**config.mk**
```make
export PLATFORM = ihp-sg13g2
export DESIGN_NAME = renkon_ctrl_output_flat
export DESIGN_NICKNAME = d
export VERILOG_FILES = /design/src/rtl/renkon_pkg.sv /design/src/rtl/renkon_ctrl_output_if.sv /design/src/rtl/renkon_ctrl_output_addr.sv /design/src/rtl/renkon_ctrl_output.sv /design/src/flat_wrapper.sv
export SDC_FILE = /design/constraint.sdc
export NUM_CORES = 1
export LEC_CHECK = 0
export BUFFER_PORTS_ARGS = -buffer_cell sg13g2_buf_2
export CAP_MARGIN = 20
export CORE_MARGIN = 22
export CORE_UTILIZATION = 50
export CTS_BUF_LIST = sg13g2_buf_4 sg13g2_buf_8
export DETAILED_ROUTE_END_ITERATION = 8
export HOLD_SLACK_MARGIN = 0.05
export PLACE_DENSITY = 0.69
export REMOVE_ABC_BUFFERS = 1
export SLEW_MARGIN = 10
export SYNTH_ARGS = -nofsm -noshare
export SYNTH_HDL_FRONTEND = slang
export SYNTH_HIERARCHICAL = 1
export SYNTH_SLANG_ARGS = --single-unit
```
**constraint.sdc**
```tcl
create_clock -name clk -period 3.4 [get_ports clk]
set_input_delay 0.51 -clock clk [delete_from_list [all_inputs] [get_ports clk]]
set_output_delay 0.51 -clock clk [all_outputs]
set_load 0.005 [all_outputs]
```
**src/rtl/renkon_pkg.sv**
```systemverilog
// ---------------------------------------------------------------------------
// renkon_pkg
//   Shared constants and types for the renkon output stage.
//
//   RENKON_CORE     number of cores feeding the output mux
//   RENKON_CORELOG  log2(RENKON_CORE); core select is RENKON_CORELOG+1 bits
//                   so that 0 can mean "idle / drive zero"
//   DWIDTH          output data width carried by the mux
//   SIZEWIDTH       width of the per-core output pixel count
//   MEMWIDTH        output memory address width
// ---------------------------------------------------------------------------
package renkon_pkg;

  localparam int RENKON_CORE    = 8;
  localparam int RENKON_CORELOG = 3;
  localparam int DWIDTH         = 16;
  localparam int SIZEWIDTH      = 16;
  localparam int MEMWIDTH       = 16;

  // Select width: one extra bit so RENKON_CORE itself is representable
  // (select k addresses core k-1, select 0 means no core).
  localparam int SEL_W = RENKON_CORELOG + 1;

  typedef logic [SEL_W-1:0]     sel_t;
  typedef logic [SIZEWIDTH-1:0] size_t;
  typedef logic [MEMWIDTH-1:0]  addr_t;

  // Write-back sequencer states.
  typedef enum logic [1:0] {
    IDLE,
    ISSUE,
    FIN,
    DONE
  } renkon_out_state_t;

  // Requests for more cores than physically exist drain only the real ones.
  function automatic sel_t clamp_cores(input sel_t cores);
    return (cores > sel_t'(RENKON_CORE)) ? sel_t'(RENKON_CORE) : cores;
  endfunction

endpackage

```
**src/rtl/renkon_ctrl_output_if.sv**
```systemverilog
// ---------------------------------------------------------------------------
// renkon_ctrl_output_if
//   Bundle between the renkon top-level FSM / output mux / output memory and
//   the write-back sequencer.
//
//   start         1-cycle request to begin write-back (honoured in IDLE only)
//   out_size      pixels per core (N), latched on accepted start
//   active_cores  cores to drain (C), latched on accepted start
//   base_addr     output memory base, latched on accepted start
//   stall         downstream back-pressure; blocks issue of new selects
//   output_re     core select into the registered output mux (0 = idle)
//   mem_we        output memory write enable (data = mux output same cycle)
//   mem_addr      output memory write address
//   busy          high from the first cycle after an accepted start through
//                 the done cycle
//   done          one-cycle completion pulse
//
//   master: the environment driving requests (top FSM + downstream)
//   slave : the sequencer itself
// ---------------------------------------------------------------------------
interface renkon_ctrl_output_if
  import renkon_pkg::*;
();

  logic  start;
  size_t out_size;
  sel_t  active_cores;
  addr_t base_addr;
  logic  stall;

  sel_t  output_re;
  logic  mem_we;
  addr_t mem_addr;
  logic  busy;
  logic  done;

  modport master (
    output start,
    output out_size,
    output active_cores,
    output base_addr,
    output stall,
    input  output_re,
    input  mem_we,
    input  mem_addr,
    input  busy,
    input  done
  );

  modport slave (
    input  start,
    input  out_size,
    input  active_cores,
    input  base_addr,
    input  stall,
    output output_re,
    output mem_we,
    output mem_addr,
    output busy,
    output done
  );

endinterface

```
**src/rtl/renkon_ctrl_output_addr.sv**
```systemverilog
// ---------------------------------------------------------------------------
// renkon_ctrl_output_addr
//   Incremental address generator for the write-back walk. The element for
//   core c, pixel p lives at base + c*N + p (mod 2^MEMWIDTH). Instead of a
//   multiplier it keeps a row pointer (base + c*N) that steps by N per core,
//   and a pixel offset p that bumps once the core index wraps.
//
//   clk, rst     clock, synchronous active-high reset
//   init         load base and N, point at element (0,0)
//   base, size   base address and per-core pixel count (N), used on init
//   step         move to the next core of the same pixel
//   next_pixel   wrap back to core 0 and advance to the next pixel
//   addr         address of the current element (combinational)
// ---------------------------------------------------------------------------
module renkon_ctrl_output_addr
  import renkon_pkg::*;
(
  input  logic  clk,
  input  logic  rst,
  input  logic  init,
  input  addr_t base,
  input  size_t size,
  input  logic  step,
  input  logic  next_pixel,
  output addr_t addr
);

  addr_t base_q;
  addr_t stride_q;
  addr_t row_q;
  addr_t pix_q;

  // NOTE: sequential state is written with non-blocking assignments so every
  // register samples its inputs from the same pre-edge values.
  always_ff @(posedge clk) begin
    if (rst) begin
      base_q   <= '0;
      stride_q <= '0;
      row_q    <= '0;
      pix_q    <= '0;
    end else if (init) begin
      base_q   <= base;
      stride_q <= addr_t'(size);
      row_q    <= base;
      pix_q    <= '0;
    end else if (next_pixel) begin
      row_q    <= base_q;
      pix_q    <= pix_q + addr_t'(1);
    end else if (step) begin
      row_q    <= row_q + stride_q;
    end
  end

  // Both sums wrap naturally at MEMWIDTH bits.
  assign addr = row_q + pix_q;

endmodule

```
**src/rtl/renkon_ctrl_output.sv**
```systemverilog
// ---------------------------------------------------------------------------
// renkon_ctrl_output
//   Write-back sequencer for the renkon output stage. After a layer finishes
//   it walks pixel p = 0..N-1 (outer) and core c = 0..C-1 (inner), driving
//   the core select output_re = c+1 into the registered output mux on every
//   non-stalled cycle. Because the mux adds one register stage, the memory
//   write enable and address are delayed by one cycle so they line up with
//   the mux data.
//
//   clk   clock, rising edge
//   rst   synchronous active-high reset; aborts a run with no done pulse
//   bus   renkon_ctrl_output_if.slave (start/size/cores/base/stall in,
//         output_re/mem_we/mem_addr/busy/done out)
//
//   Timing for a start seen in cycle s with S stalled cycles:
//     selects in cycles s+1 .. s+N*C+S, last write one cycle later (FIN),
//     done in cycle s+N*C+S+2. An empty request (N=0 or C=0) goes straight
//     to FIN, so done lands in cycle s+2 with no writes.
// ---------------------------------------------------------------------------
module renkon_ctrl_output
  import renkon_pkg::*;
(
  input  logic                  clk,
  input  logic                  rst,
  renkon_ctrl_output_if.slave   bus
);

  renkon_out_state_t state_q, state_d;

  sel_t  core_q;      // current core index c
  sel_t  cores_q;     // clamped core count C
  size_t pix_q;       // current pixel index p
  size_t size_q;      // pixel count N

  sel_t  sel;
  logic  accept;
  logic  empty_req;
  logic  issue;
  logic  core_wrap;
  logic  last_elem;
  addr_t elem_addr;

  logic  we_q;
  addr_t addr_q;

  // -------------------------------------------------------------------------
  // Request decode
  // -------------------------------------------------------------------------
  assign accept    = (state_q == IDLE) && bus.start;
  assign empty_req = (clamp_cores(bus.active_cores) == '0) || (bus.out_size == '0);

  // Only meaningful in ISSUE, where cores_q and size_q are both non-zero.
  assign core_wrap = (core_q == cores_q - sel_t'(1));
  assign last_elem = core_wrap && (pix_q == size_q - size_t'(1));

  // -------------------------------------------------------------------------
  // FSM: state register
  // -------------------------------------------------------------------------
  always_ff @(posedge clk) begin
    if (rst) state_q <= IDLE;
    else     state_q <= state_d;
  end

  // -------------------------------------------------------------------------
  // FSM: next state and select
  // -------------------------------------------------------------------------
  // NOTE: every signal driven here gets a default first, so no path can
  // leave it unassigned and infer a latch.
  always_comb begin
    state_d = state_q;
    sel     = '0;
    unique case (state_q)
      IDLE: begin
        if (bus.start) state_d = empty_req ? FIN : ISSUE;
      end
      ISSUE: begin
        // A stalled cycle issues nothing and holds (c,p).
        if (!bus.stall) begin
          sel = core_q + sel_t'(1);
          if (last_elem) state_d = FIN;
        end
      end
      FIN:     state_d = DONE;   // the last write drains through the mux
      DONE:    state_d = IDLE;
      default: state_d = IDLE;
    endcase
  end

  assign issue = (sel != '0);

  // -------------------------------------------------------------------------
  // Walk counters: core is the inner loop, pixel the outer one
  // -------------------------------------------------------------------------
  always_ff @(posedge clk) begin
    if (rst) begin
      core_q  <= '0;
      cores_q <= '0;
      pix_q   <= '0;
      size_q  <= '0;
    end else if (accept) begin
      core_q  <= '0;
      cores_q <= clamp_cores(bus.active_cores);
      pix_q   <= '0;
      size_q  <= bus.out_size;
    end else if (issue) begin
      if (core_wrap) begin
        core_q <= '0;
        pix_q  <= pix_q + size_t'(1);
      end else begin
        core_q <= core_q + sel_t'(1);
      end
    end
  end

  // -------------------------------------------------------------------------
  // Address generator for the element currently being selected
  // -------------------------------------------------------------------------
  renkon_ctrl_output_addr u_addr (
    .clk        (clk),
    .rst        (rst),
    .init       (accept),
    .base       (bus.base_addr),
    .size       (bus.out_size),
    .step       (issue && !core_wrap),
    .next_pixel (issue && core_wrap),
    .addr       (elem_addr)
  );

  // -------------------------------------------------------------------------
  // Write port, one stage behind the select to match the mux register.
  // The write of an issued element always follows, whatever stall does next.
  // -------------------------------------------------------------------------
  always_ff @(posedge clk) begin
    if (rst) begin
      we_q   <= 1'b0;
      addr_q <= '0;
    end else begin
      we_q <= issue;
      if (issue) addr_q <= elem_addr;
    end
  end

  // -------------------------------------------------------------------------
  // Outputs
  // -------------------------------------------------------------------------
  assign bus.output_re = sel;
  assign bus.mem_we    = we_q;
  assign bus.mem_addr  = addr_q;
  assign bus.busy      = (state_q != IDLE);
  assign bus.done      = (state_q == DONE);

endmodule

```
**src/flat_wrapper.sv**
```systemverilog
// flat-port wrapper written by rule: the top's interface ports become plain ports
module renkon_ctrl_output_flat import renkon_pkg::*;
  (clk, rst, bus_start, bus_out_size, bus_active_cores, bus_base_addr, bus_stall, bus_output_re, bus_mem_we, bus_mem_addr, bus_busy, bus_done);
  renkon_ctrl_output_if bus_i ();
  input  logic clk;
  input  logic rst;
  input wire logic [$bits(bus_i.start)-1:0] bus_start;
  input wire logic [$bits(bus_i.out_size)-1:0] bus_out_size;
  input wire logic [$bits(bus_i.active_cores)-1:0] bus_active_cores;
  input wire logic [$bits(bus_i.base_addr)-1:0] bus_base_addr;
  input wire logic [$bits(bus_i.stall)-1:0] bus_stall;
  output wire logic [$bits(bus_i.output_re)-1:0] bus_output_re;
  output wire logic [$bits(bus_i.mem_we)-1:0] bus_mem_we;
  output wire logic [$bits(bus_i.mem_addr)-1:0] bus_mem_addr;
  output wire logic [$bits(bus_i.busy)-1:0] bus_busy;
  output wire logic [$bits(bus_i.done)-1:0] bus_done;
  assign bus_i.start = bus_start;
  assign bus_i.out_size = bus_out_size;
  assign bus_i.active_cores = bus_active_cores;
  assign bus_i.base_addr = bus_base_addr;
  assign bus_i.stall = bus_stall;
  assign bus_output_re = bus_i.output_re;
  assign bus_mem_we = bus_i.mem_we;
  assign bus_mem_addr = bus_i.mem_addr;
  assign bus_busy = bus_i.busy;
  assign bus_done = bus_i.done;
  renkon_ctrl_output u_core (.clk(clk), .rst(rst), .bus(bus_i));
endmodule
```
==> results of run 1 <==
[area by class of cell]
cell class | instances | share of cell area, %
Sequential cell | 123 | 36.3
Multi-Input combinational cell | 743 | 44.0
Timing Repair Buffer | 121 | 5.98
Clock inverter | 5 | 0.164
Clock buffer | 49 | 6.97
Inverter | 35 | 1.15
Tie cell | 123 | 5.38
[Yosys cell counts (2+ instances only)]
| cell | number | area [sq um] |
|---|---|---|
| sg13g2_and2_1 | 15 | 136 |
| sg13g2_buf_1 | 57 | 414 |
| sg13g2_a21o_1 | 6 | 76.2 |
| sg13g2_and3_1 | 7 | 88.9 |
| sg13g2_a221oi_1 | 11 | 160 |
| sg13g2_nand2b_1 | 54 | 490 |
| sg13g2_nor4_2 | 2 | 43.5 |
| sg13g2_xnor2_1 | 63 | 914 |
| sg13g2_nand3b_1 | 9 | 114 |
| sg13g2_or4_1 | 7 | 102 |
| sg13g2_a21oi_1 | 108 | 980 |
| sg13g2_inv_1 | 35 | 191 |
| sg13g2_or2_1 | 16 | 145 |
| sg13g2_nor2_1 | 89 | 646 |
| sg13g2_nor3_1 | 22 | 200 |
| sg13g2_nor2b_1 | 11 | 99.8 |
| sg13g2_buf_4 | 2 | 29.0 |
| sg13g2_mux2_1 | 7 | 127 |
| sg13g2_buf_8 | 4 | 94.3 |
| sg13g2_nand4_1 | 20 | 218 |
| sg13g2_dfrbpq_1 | 123 | 6030 |
| sg13g2_and4_1 | 4 | 58.1 |
| sg13g2_nand3_1 | 25 | 227 |
| sg13g2_xor2_1 | 41 | 595 |
| sg13g2_or3_1 | 6 | 76.2 |
| sg13g2_a22oi_1 | 10 | 108 |
| sg13g2_nor4_1 | 14 | 152 |
| sg13g2_tiehi | 2 | 14.5 |
| sg13g2_nand2_1 | 155 | 1120 |
| sg13g2_o21ai_1 | 37 | 336 |
| sg13g2_buf_2 | 6 | 54.4 |
[cell families after synthesis]
family | after synthesis | synth area share [%]
flip-flops | 123 | 42.5
XOR/XNOR | 104 | 10.7
buffers and inverters | 105 | 5.84
AND/OR/NAND/NOR | 458 | 27.9
multiplexers | 8 | 1.17
other | 2 | 0.102
AO/OA/AOI/OAI | 173 | 11.8
[worst max-delay path, stage by stage, from the launching register on]
cell,delay (ns)
sg13g2_dfrbpq_1,0.22
sg13g2_xnor2_1,0.15
sg13g2_mux2_1,0.19
sg13g2_a221oi_1,0.23
sg13g2_and2_1,0.24
sg13g2_nand3_1,0.14
sg13g2_nor2_1,0.14
sg13g2_and3_1,0.18
sg13g2_nand3_1,0.12
sg13g2_nor2_1,0.14
sg13g2_nand3_1,0.15
sg13g2_nor2_1,0.20
sg13g2_nand4_1,0.19
sg13g2_or2_1,0.15
sg13g2_xor2_1,0.10
sg13g2_nor2_1,0.05
[state kept, by name, summed over array words and instances, names as in the netlist]
signal / cells
u_core/bus.mem_addr: 16
u_core/bus.mem_we: 1
u_core/core_q: 4
u_core/cores_q: 4
u_core/pix_q: 16
u_core/size_q: 16
u_core/state_q: 2
u_core/u_addr/base_q: 16
u_core/u_addr/pix_q: 16
u_core/u_addr/row_q: 16
u_core/u_addr/stride_q: 16
[per-stage QoR]
step	total power, mW	instances	utilization [%]	hold WS (ns)	setup WS [ns]
after global routing	4.14	1199	59.3	0.315	0.349
after CTS	4.02	1199	59.3	0.295	0.679
after global placement	2.45	1145	55.1	0.286	0.699
final	4.00	1199	59.3	0.292	0.663
after detailed placement	2.46	1145	55.1	0.289	0.624
after floorplan	2.34	1024	-	0.275	0.273
[worst paths after layout]
path                            depth (start not counted)               startpoint                 endpoint
worst max-delay path                                   15         u_core/core_q[3]  u_core/u_addr/pix_q[15]
worst min-delay path                                    2  u_core/bus.mem_addr[12]  u_core/bus.mem_addr[12]
worst max register to register                         15         u_core/core_q[3]  u_core/u_addr/pix_q[15]
worst min register to register                          2  u_core/bus.mem_addr[12]  u_core/bus.mem_addr[12]
[power by group]
part           internal [mW]  total, mW  switching (mW)
Clock                   1.06       1.56           0.504
Sequential              2.04       2.09          0.0504
Combinational          0.150      0.349           0.199
[per-layer routing]
layer	GRT usage, %	wire, um	share of wire [%]
Metal4	0	436	1.7
Metal5	0	0	0
Metal2	19.2	13900	54
Metal3	12.6	11500	45
==> metrics.json, run 1 <==
{
  "yosys": {
    "synth_warn": 5,
    "syn-instance-count": 973,
    "seq_area_frac_synth_pct": 42.5,
    "mappedNetlistArea_sq_um": 14200,
    "leading_register_cell_type_out_of_synthesis": "sg13g2_dfrbpq_1",
    "syn_area_per_cell_sq_um": 14.6,
    "yosys.cell_types.count": 36,
    "synth_seq_cells": 123
  },
  "sta": {
    "timing.setup.tns_ns": 0,
    "achievable-frequency_mhz": 365,
    "worstMarginPinSlew_ns": 0.386,
    "drv_fanout": 1,
    "report.final.setup_viol": 0,
    "clock-skew-final_ns": 0.00507,
    "relSlewSlack_pct": 84.6,
    "post_layout_minimum_cycle_time_ns": 2.74,
    "rsz_0062_raised_after_global_routing": "false",
    "min_period_over_period_pct": 80.5,
    "final_slew_violations": 0,
    "hold_violations": 0
  },
  "final_layout": {
    "number_of_fill_cells_in_the_layout": 1549,
    "final_cell_area_sq_um": 16600,
    "multi_input_area_sq_um": 7300,
    "syn2layout_area_growth_pct": 17.0,
    "layout.cells.most_common_list": "sg13g2_nand2_1 (155), sg13g2_dfrbpq_1 (123), sg13g2_tiehi (123), sg13g2_a21oi_1 (108), sg13g2_nor2_1 (89)",
    "layout_commonest_cell": "sg13g2_nand2_1",
    "regArea_sq_um": 6030,
    "antennaDiodeCount": 0,
    "num-nets-final": 1236,
    "final_layout_size_suffix_gt1_share_pct": 9.67
  },
  "floorplan": {
    "floorplan.io_pins": 63,
    "chipHeight_um": 212,
    "starting_density_of_the_core_pct": 50.7,
    "design.core.area_sq_um": 27900,
    "die-area_sq_um": 45100,
    "row_count": 44,
    "tapcell.inserted": 0,
    "fp.dieW_um": 212
  },
  "placement": {
    "buffer_ports.inserted": 62,
    "globalplace.congestion": 0.525,
    "placed_cell_area_sq_um": 15400,
    "half_perimeter_wire_length_after_detailed_placement_um": 20100
  },
  "detailed_routing": {
    "vias": 6731,
    "total_detailed_routing_wirelength_um": 25800,
    "route.detailed.wl_per_inst_um": 21.5,
    "firstDrtPassIters": 5,
    "detail_route.vias_per_cell": 5.61,
    "dr.first_iter.drc_count": 302,
    "drc": 0,
    "drt.antenna.violating_nets": 0
  },
  "grt": {
    "number_of_antenna_violations_at_the_first_check_in_global_routing": 0,
    "gr-usage-all-layers_pct": 7.78,
    "grt_pass1_wl_um": 41400,
    "first_global_vias": 6722,
    "grt_max_degree": 17,
    "gr-total-overflow": 0
  },
  "worst_setup_path": {
    "worstPathRequired_ns": 3.58,
    "worst_path_maximum_fanout": 6,
    "criticalPathCategory": "reg2reg",
    "crit_arrival_ns": 2.92,
    "worst-r2r-setup-slack_ns": 0.66,
    "critical_path.startpoint_type": "flip-flop",
    "timing.critical_path.to_type": "flip-flop"
  },
  "flow_run": {
    "timing.max_cap.violations": 0
  },
  "clock_network": {
    "postCtsSetupBuffers": 0,
    "cts_hold_repair.buffers": 0,
    "clk_sinks": 123,
    "worstSkewPairLatency_ns": 0.30,
    "htree_num_levels": 5,
    "worst_setup_hold_path_clk_slew_ns": 0.02,
    "clock_tree.buffer_depth": 3,
    "cts-buffers-inserted": 49,
    "cts.repair.resized": 0,
    "clock_tree.root_cell": "sg13g2_buf_8",
    "cts_tree": "built"
  },
  "power": {
    "power_leakage_nw": 783,
    "pwr_density_cell_nw_per_um2": 242,
    "power.ir.vdd_worst_uv": 4180
  },
  "run_status": {
    "status": "finished with violations",
    "failed_checks": "max-fanout violations"
  },
  "worst_hold_path": {
    "worstHoldPathType": "reg2reg"
  }
}
No activity file was read; power rests on OpenSTA's default activity.
==> run 2: changes to the inputs <==
Clock period 3.4 ns to 2.8 ns, I/O delays scaled along.
==> metrics.json, run 2 (same netlist as run 1, synthesis figures left out) <==
{
  "run_status": {
    "status": "finished with violations",
    "failed_checks": "max-fanout violations"
  },
  "power": {
    "comb_power_share": {"value": 8.8, "unit": "%", "change": "about the same"},
    "switching_power": {"value": 0.921, "unit": "mW", "change": "+22%"},
    "pwr_density_cell": {"value": 293, "unit": "nW/um^2", "change": "+21%"},
    "power_frac_seq": {"value": 52.3, "unit": "%", "change": "about the same"},
    "power_leakage": {"value": 786, "unit": "nW", "change": "+0.34%"},
    "power.share.switching": {"value": 18.9, "unit": "%", "change": "+0.095 points"},
    "internal_power": {"value": 3.95, "unit": "mW", "change": "+21%"},
    "power.ir.vdd_worst": {"value": 6080, "unit": "uV", "change": "+45%"},
    "power.clock.fraction": {"value": 39.0, "unit": "%", "change": "about the same"}
  },
  "clock_network": {
    "worstSkewPairLatency": {"value": 0.30, "unit": "ns", "change": "about the same"},
    "cts-buffers-inserted": {"value": 49, "change": "unchanged"},
    "clock_tree.buffer_depth": {"value": 3, "change": "unchanged"},
    "cts_hold_repair.buffers": {"value": 0, "change": "unchanged"},
    "worst_setup_hold_path_clk_slew": {"value": 0.02, "unit": "ns", "change": "about the same"},
    "cts_tree": "built",
    "clock_tree.root_cell": "sg13g2_buf_8",
    "clk_sinks": {"value": 123, "change": "unchanged"},
    "htree_num_levels": {"value": 5, "change": "unchanged"}
  },
  "worst_setup_path": {
    "worst_path_max_delay_cell": "sg13g2_dfrbpq_1",
    "timing.critical_path.from": "u_core/core_q[3]",
    "crit_path_frequent_cell": "sg13g2_nand3_1",
    "worstPathRequired": {"value": 2.98, "unit": "ns", "change": "-0.60 ns"},
    "crit-reg2reg-launch": "u_core/core_q[3]",
    "worst_path_maximum_fanout": {"value": 4, "change": "-2"},
    "crit_arrival": {"value": 2.72, "unit": "ns", "change": "-0.20 ns"},
    "worstPathCellList": "xnor2_1 > mux2_1 > a221oi_1 > and2_1 > nand3_1 > nor2_1 > and3_1 > nand3_1 > nor2_2 > nand3_1 > nor2_2 > nand4_1 > or2_1 > xor2_1 > nor2_1",
    "critPathMaxStageDelay": {"value": 0.22, "unit": "ns", "change": "-0.02 ns"},
    "criticalPathCategory": "reg2reg",
    "critical_path.startpoint_type": "flip-flop",
    "timing.critical_path.to_type": "flip-flop"
  },
  "final_layout": {
    "layout.cells.most_common_list": "sg13g2_nand2_1 (155), sg13g2_dfrbpq_1 (123), sg13g2_tiehi (123), sg13g2_a21oi_1 (108), sg13g2_nor2_1 (87)",
    "antennaDiodeCount": {"value": 0, "change": "unchanged"},
    "num-nets-final": {"value": 1237, "change": "+0.081%"},
    "layout_commonest_cell": "sg13g2_nand2_1",
    "final_layout_size_suffix_gt1_share": {"value": 9.83, "unit": "%", "change": "+0.16 points"},
    "postLayoutCoreUtil": {"value": 59.4, "unit": "%", "change": "about the same"},
    "syn2layout_area_growth": {"value": 17.2, "unit": "%", "change": "about the same"},
    "final_cell_count_no_fill": {"value": 1200, "change": "+0.083%"}
  },
  "detailed_routing": {
    "vias": {"value": 6735, "change": "+0.059%"},
    "drt.antenna.violating_nets": {"value": 0, "change": "unchanged"},
    "drc": {"value": 0, "change": "unchanged"},
    "total_detailed_routing_wirelength": {"value": 25900, "unit": "um", "change": "+0.19%"},
    "detail_route.vias_per_cell": {"value": 5.61, "change": "about the same"},
    "firstDrtPassIters": {"value": 4, "change": "-1"},
    "route.detailed.wl_per_inst": {"value": 21.6, "unit": "um", "change": "+0.10%"},
    "dr.first_iter.drc_count": {"value": 257, "change": "-15%"}
  },
  "grt": {
    "first_global_vias": {"value": 6819, "change": "+1.4%"},
    "gr-total-overflow": {"value": 0, "change": "unchanged"},
    "number_of_antenna_violations_at_the_first_check_in_global_routing": {"value": 0, "change": "unchanged"},
    "grt_pass1_wl": {"value": 42000, "unit": "um", "change": "+1.6%"},
    "gr-usage-all-layers": {"value": 7.86, "unit": "%", "change": "+0.080 points"},
    "grt_max_degree": {"value": 17, "change": "unchanged"}
  },
  "placement": {
    "half_perimeter_wire_length_after_detailed_placement": {"value": 20100, "unit": "um", "change": "-0.19%"},
    "buffer_ports.inserted": {"value": 62, "change": "unchanged"},
    "detailedPlace.worstSlack": {"value": 0.143, "unit": "ns", "change": "-0.481 ns"},
    "globalplace.congestion": {"value": 0.522, "change": "-0.48%"},
    "placed_cells": {"value": 1145, "change": "unchanged"}
  },
  "sta": {
    "hold_violations": {"value": 0, "change": "unchanged"},
    "min_period_over_period": {"value": 90.5, "unit": "%", "change": "+10 points"},
    "achievable-frequency": {"value": 395, "unit": "MHz", "change": "+8.0%"},
    "postLayoutSetupSlackWorst": {"value": 0.265, "unit": "ns", "change": "-0.397 ns"},
    "drv_fanout": {"value": 1, "change": "unchanged"},
    "final_slew_violations": {"value": 0, "change": "unchanged"},
    "report.final.setup_viol": {"value": 0, "change": "unchanged"},
    "timing.setup.tns": {"value": 0, "unit": "ns", "change": "unchanged"},
    "worstMarginPinSlew": {"value": 0.374, "unit": "ns", "change": "-0.0122 ns"},
    "rsz_0062_raised_after_global_routing": "false",
    "clock-skew-final": {"value": 0.00527, "unit": "ns", "change": "+0.000195 ns"},
    "relSlewSlack": {"value": 85.1, "unit": "%", "change": "+0.49 points"},
    "post_layout_minimum_cycle_time": {"value": 2.53, "unit": "ns", "change": "-0.203 ns"}
  },
  "floorplan": {
    "tapcell.inserted": {"value": 0, "change": "unchanged"},
    "fp.dieW": {"value": 212, "unit": "um", "change": "unchanged"},
    "chipHeight": {"value": 212, "unit": "um", "change": "unchanged"},
    "floorplan.io_pins": {"value": 63, "change": "unchanged"},
    "row_count": {"value": 44, "change": "unchanged"},
    "die-area": {"value": 45100, "unit": "sq um", "change": "unchanged"},
    "starting_density_of_the_core": {"value": 50.7, "unit": "%", "change": "unchanged"},
    "design.core.area": {"value": 27900, "unit": "sq um", "change": "unchanged"}
  },
  "worst_hold_path": {
    "hold_sp": "u_core/bus.mem_addr[12]",
    "worstHoldPathType": "reg2reg"
  },
  "flow_run": {
    "timing.max_cap.violations": {"value": 0, "change": "unchanged"}
  }
}
-- run 2: cell type report --
class                           count  area, sq um
Clock buffer                       49         1160
Clock inverter                      5         27.2
Fill cell                        1539        11300
Inverter                           35          191
Multi-Input combinational cell    743         7300
Sequential cell                   123         6030
Tie cell                          123          893
Timing Repair Buffer              122          998
-- run 2: final timing paths --
kind | to | slack (ns) | cells after the start
min | u_core/bus.mem_addr[12] | 0.29 | 2
max reg2reg | u_core/u_addr/pix_q[15] | 0.27 | 15
max | u_core/u_addr/pix_q[15] | 0.27 | 15
min reg2reg | u_core/bus.mem_addr[12] | 0.29 | 2
-- run 2: repair_timing --
action                                 in CTS  in global routing
setup endpoints to repair                   0                  1
endpoints found under the hold margin       0                  0
gates resized for setup                     0                  2
setup buffers                               0                  1
-- run 2: per-stage QoR --
stage                     hold slack (ns)  power (mW)  instance area (sq um)
final                               0.293        4.87                  16600
after global routing                0.279        5.05                  16600
after CTS                           0.289        4.89                  16600
after detailed placement            0.291        2.99                  15400
after global placement              0.286        2.98                  15400
after floorplan                     0.275        2.84                  14400
-- run 2: worst max-delay path, delay by kind of cell (launching register included) --
kind | cells | cell delay [ns]
simple gates | 11 | 1.58
xor+xnor | 2 | 0.24
flops | 1 | 0.22
mux | 1 | 0.19
compound gates | 1 | 0.19
-- run 2: power by group through the flow --
stage                     logic, mW  registers [mW]  clock network, mW
final                         0.426            2.54               1.90
after global routing          0.481            2.55               2.02
after CTS                     0.425            2.54               1.92
after detailed placement      0.423            2.56                  0
after global placement        0.418            2.56                  0
after floorplan               0.296            2.55                  0
-- run 2: per-layer routing --
layer | share of wire, % | track usage (%) | vias to the layer above | routed length [um]
Metal3 | 45 | 12.6 | 91 | 11600
Metal5 | 0.015 | 0 | - | 4
Metal2 | 54 | 19.6 | 2969 | 13900
Metal1 | - | - | 3673 | -
Metal4 | 1.6 | 0 | 2 | 419
==> run 3: changes to the inputs <==
--- a/config.mk
+++ b/config.mk
@@ -10,3 +10,3 @@
 export CORE_MARGIN = 22
-export CORE_UTILIZATION = 50
+export CORE_UTILIZATION = 48
 export CTS_BUF_LIST = sg13g2_buf_4 sg13g2_buf_8
@@ -14,3 +14,3 @@
 export HOLD_SLACK_MARGIN = 0.05
-export PLACE_DENSITY = 0.69
+export PLACE_DENSITY = 0.67
 export REMOVE_ABC_BUFFERS = 1
--- a/constraint.sdc
+++ b/constraint.sdc
@@ -3,2 +3,2 @@
 set_output_delay 0.42 -clock clk [all_outputs]
-set_load 0.005 [all_outputs]
+set_load 0.02 [all_outputs]
==> metrics.json, run 3 (same netlist as run 1, synthesis figures left out) <==
{
  "floorplan": {
    "design.core.area": {"value": 29100, "unit": "sq um", "change": "+4.3%"},
    "fp.dieW": {"value": 216, "unit": "um", "change": "+1.6%"},
    "die-area": {"value": 46600, "unit": "sq um", "change": "+3.3%"},
    "starting_density_of_the_core": {"value": 48.6, "unit": "%", "change": "-2.1 points"},
    "row_count": {"value": 45, "change": "+2.3%"},
    "tapcell.inserted": {"value": 0, "change": "unchanged"},
    "chipHeight": {"value": 216, "unit": "um", "change": "+1.6%"},
    "floorplan.io_pins": {"value": 63, "change": "unchanged"}
  },
  "grt": {
    "first_global_vias": {"value": 7001, "change": "+2.7%"},
    "gr-usage-all-layers": {"value": 7.93, "unit": "%", "change": "+0.076 points"},
    "gr-total-overflow": {"value": 0, "change": "unchanged"},
    "grt_max_degree": {"value": 17, "change": "unchanged"},
    "grt_pass1_wl": {"value": 42600, "unit": "um", "change": "+1.3%"},
    "number_of_antenna_violations_at_the_first_check_in_global_routing": {"value": 0, "change": "unchanged"}
  },
  "flow_run": {
    "timing.max_cap.violations": {"value": 0, "change": "unchanged"}
  },
  "worst_hold_path": {
    "hold_depth": {"value": 2, "change": "unchanged"},
    "worstHoldPathType": "reg2reg"
  },
  "detailed_routing": {
    "route.detailed.wl_per_inst": {"value": 22.2, "unit": "um", "change": "+3.1%"},
    "dr.first_iter.drc_count": {"value": 321, "change": "+25%"},
    "vias": {"value": 6802, "change": "+0.99%"},
    "total_detailed_routing_wirelength": {"value": 26800, "unit": "um", "change": "+3.5%"},
    "detail_route.vias_per_cell": {"value": 5.65, "change": "+0.66%"},
    "firstDrtPassIters": {"value": 4, "change": "unchanged"},
    "drt.antenna.violating_nets": {"value": 0, "change": "unchanged"},
    "drc": {"value": 0, "change": "unchanged"}
  },
  "power": {
    "power_leakage": {"value": 849, "unit": "nW", "change": "+8.1%"},
    "power": {"value": 4.87, "unit": "mW", "change": "about the same"},
    "pwr_density_cell": {"value": 293, "unit": "nW/um^2", "change": "-0.21%"},
    "power.ir.vdd_worst": {"value": 5010, "unit": "uV", "change": "-18%"}
  },
  "sta": {
    "clock-skew-final": {"value": 0.00711, "unit": "ns", "change": "+0.00184 ns"},
    "timing.setup.tns": {"value": 0, "unit": "ns", "change": "unchanged"},
    "drv_fanout": {"value": 1, "change": "unchanged"},
    "rsz_0062_raised_after_global_routing": "false",
    "report.final.setup_viol": {"value": 0, "change": "unchanged"},
    "min_period_over_period": {"value": 91.8, "unit": "%", "change": "+1.2 points"},
    "final_slew_violations": {"value": 0, "change": "unchanged"},
    "worstMarginPinSlew": {"value": 0.360, "unit": "ns", "change": "-0.0145 ns"},
    "achievable-frequency": {"value": 389, "unit": "MHz", "change": "-1.4%"},
    "post_layout_minimum_cycle_time": {"value": 2.57, "unit": "ns", "change": "+0.0349 ns"},
    "relSlewSlack": {"value": 85.7, "unit": "%", "change": "+0.58 points"},
    "hold_violations": {"value": 0, "change": "unchanged"}
  },
  "final_layout": {
    "layout_commonest_cell": "sg13g2_nand2_1",
    "layout.cells.most_common_list": "sg13g2_nand2_1 (155), sg13g2_dfrbpq_1 (123), sg13g2_tiehi (123), sg13g2_a21oi_1 (108), sg13g2_nor2_1 (87)",
    "antennaDiodeCount": {"value": 0, "change": "unchanged"},
    "num-nets-final": {"value": 1241, "change": "+0.32%"},
    "syn2layout_area_growth_pct": 17.4,
    "final_layout_size_suffix_gt1_share": {"value": 9.88, "unit": "%", "change": "+0.050 points"},
    "postLayoutCoreUtil": {"value": 57.0, "unit": "%", "change": "-2.4 points"}
  },
  "worst_setup_path": {
    "crit_arrival": {"value": 2.75, "unit": "ns", "change": "+0.03 ns"},
    "critical_path.startpoint_type": "flip-flop",
    "reg2regPathDepth": {"value": 15, "change": "unchanged"},
    "criticalPathCategory": "reg2reg",
    "worstPathRequired": {"value": 2.98, "unit": "ns", "change": "about the same"},
    "worst_path_maximum_fanout": {"value": 4, "change": "unchanged"},
    "timing.critical_path.to_type": "flip-flop"
  },
  "placement": {
    "half_perimeter_wire_length_after_detailed_placement": {"value": 20500, "unit": "um", "change": "+2.2%"},
    "buffer_ports.inserted": {"value": 62, "change": "unchanged"},
    "globalplace.congestion": {"value": 0.511, "change": "-2.2%"}
  },
  "clock_network": {
    "cts_tree": "built",
    "htree_num_levels": {"value": 5, "change": "unchanged"},
    "cts_hold_repair.buffers": {"value": 0, "change": "unchanged"},
    "clock_tree.buffer_depth": {"value": 3, "change": "unchanged"},
    "worstSkewPairLatency": {"value": 0.30, "unit": "ns", "change": "about the same"},
    "cts-buffers-inserted": {"value": 49, "change": "unchanged"},
    "clock_tree.root_cell": "sg13g2_buf_8",
    "clk_sinks": {"value": 123, "change": "unchanged"},
    "worst_setup_hold_path_clk_slew": {"value": 0.02, "unit": "ns", "change": "about the same"}
  },
  "run_status": {
    "failed_checks": "max-fanout violations",
    "status": "finished with violations"
  }
}
-- run 3: stage by stage --
stage	cell area, sq um	setup WS [ns]	cells	hold WS (ns)
global placement	15400	0.223	1148	0.287
global route	16600	0.00272	1204	0.244
floorplan	14400	-0.237	1024	0.275
detailed placement	15400	0.134	1148	0.292
CTS	16600	0.115	1202	0.284
finish	16600	0.231	1204	0.295
-- run 3: worst paths after layout --
path	startpoint	end	slack, ns
setup / recovery	u_core/core_q[3]	u_core/u_addr/pix_q[15]	0.23
hold / removal	u_core/bus.mem_addr[10]	u_core/bus.mem_addr[10]	0.29
setup reg to reg	u_core/core_q[3]	u_core/u_addr/pix_q[15]	0.23
hold reg to reg	u_core/bus.mem_addr[10]	u_core/bus.mem_addr[10]	0.29
-- run 3: critical path: stages (launching register included) --
cell	delay, ns
sg13g2_dfrbpq_1	0.21
sg13g2_xnor2_1	0.13
sg13g2_mux2_1	0.19
sg13g2_a221oi_1	0.23
sg13g2_and2_1	0.19
sg13g2_nand3_1	0.14
sg13g2_nor2_2	0.11
sg13g2_and3_1	0.19
sg13g2_nand3_1	0.13
sg13g2_nor2_1	0.15
sg13g2_nand3_1	0.18
sg13g2_nor2_2	0.13
sg13g2_nand4_1	0.15
sg13g2_or2_1	0.14
sg13g2_xor2_1	0.10
sg13g2_nor2_1	0.06
-- run 3: where the power goes --
part,total [mW],internal (mW),switching (mW)
clock,1.89,1.28,0.608
sequential,2.54,2.48,0.0600
combinational,0.434,0.183,0.251
-- run 3: repair_timing --
action	in CTS	in global routing
setup endpoints to repair	0	2
setup buffers	0	2
resized for setup	0	2
-- run 3: cell type report --
type | instances | area (sq um)
Clock inverter | 5 | 27.2
Clock buffer | 49 | 1160
Sequential cell | 123 | 6030
Timing Repair Buffer | 126 | 1030
Fill cell | 1683 | 12500
Multi-Input combinational cell | 743 | 7300
Inverter | 35 | 191
Tie cell | 123 | 893
-- run 3: routing by layer --
layer	GRT usage, %	routed length (um)	vias to the layer above
Metal1	-	-	3691
Metal4	0.0388	531	0
Metal3	13.6	12600	98
Metal5	0	0	-
Metal2	18.7	13700	3013
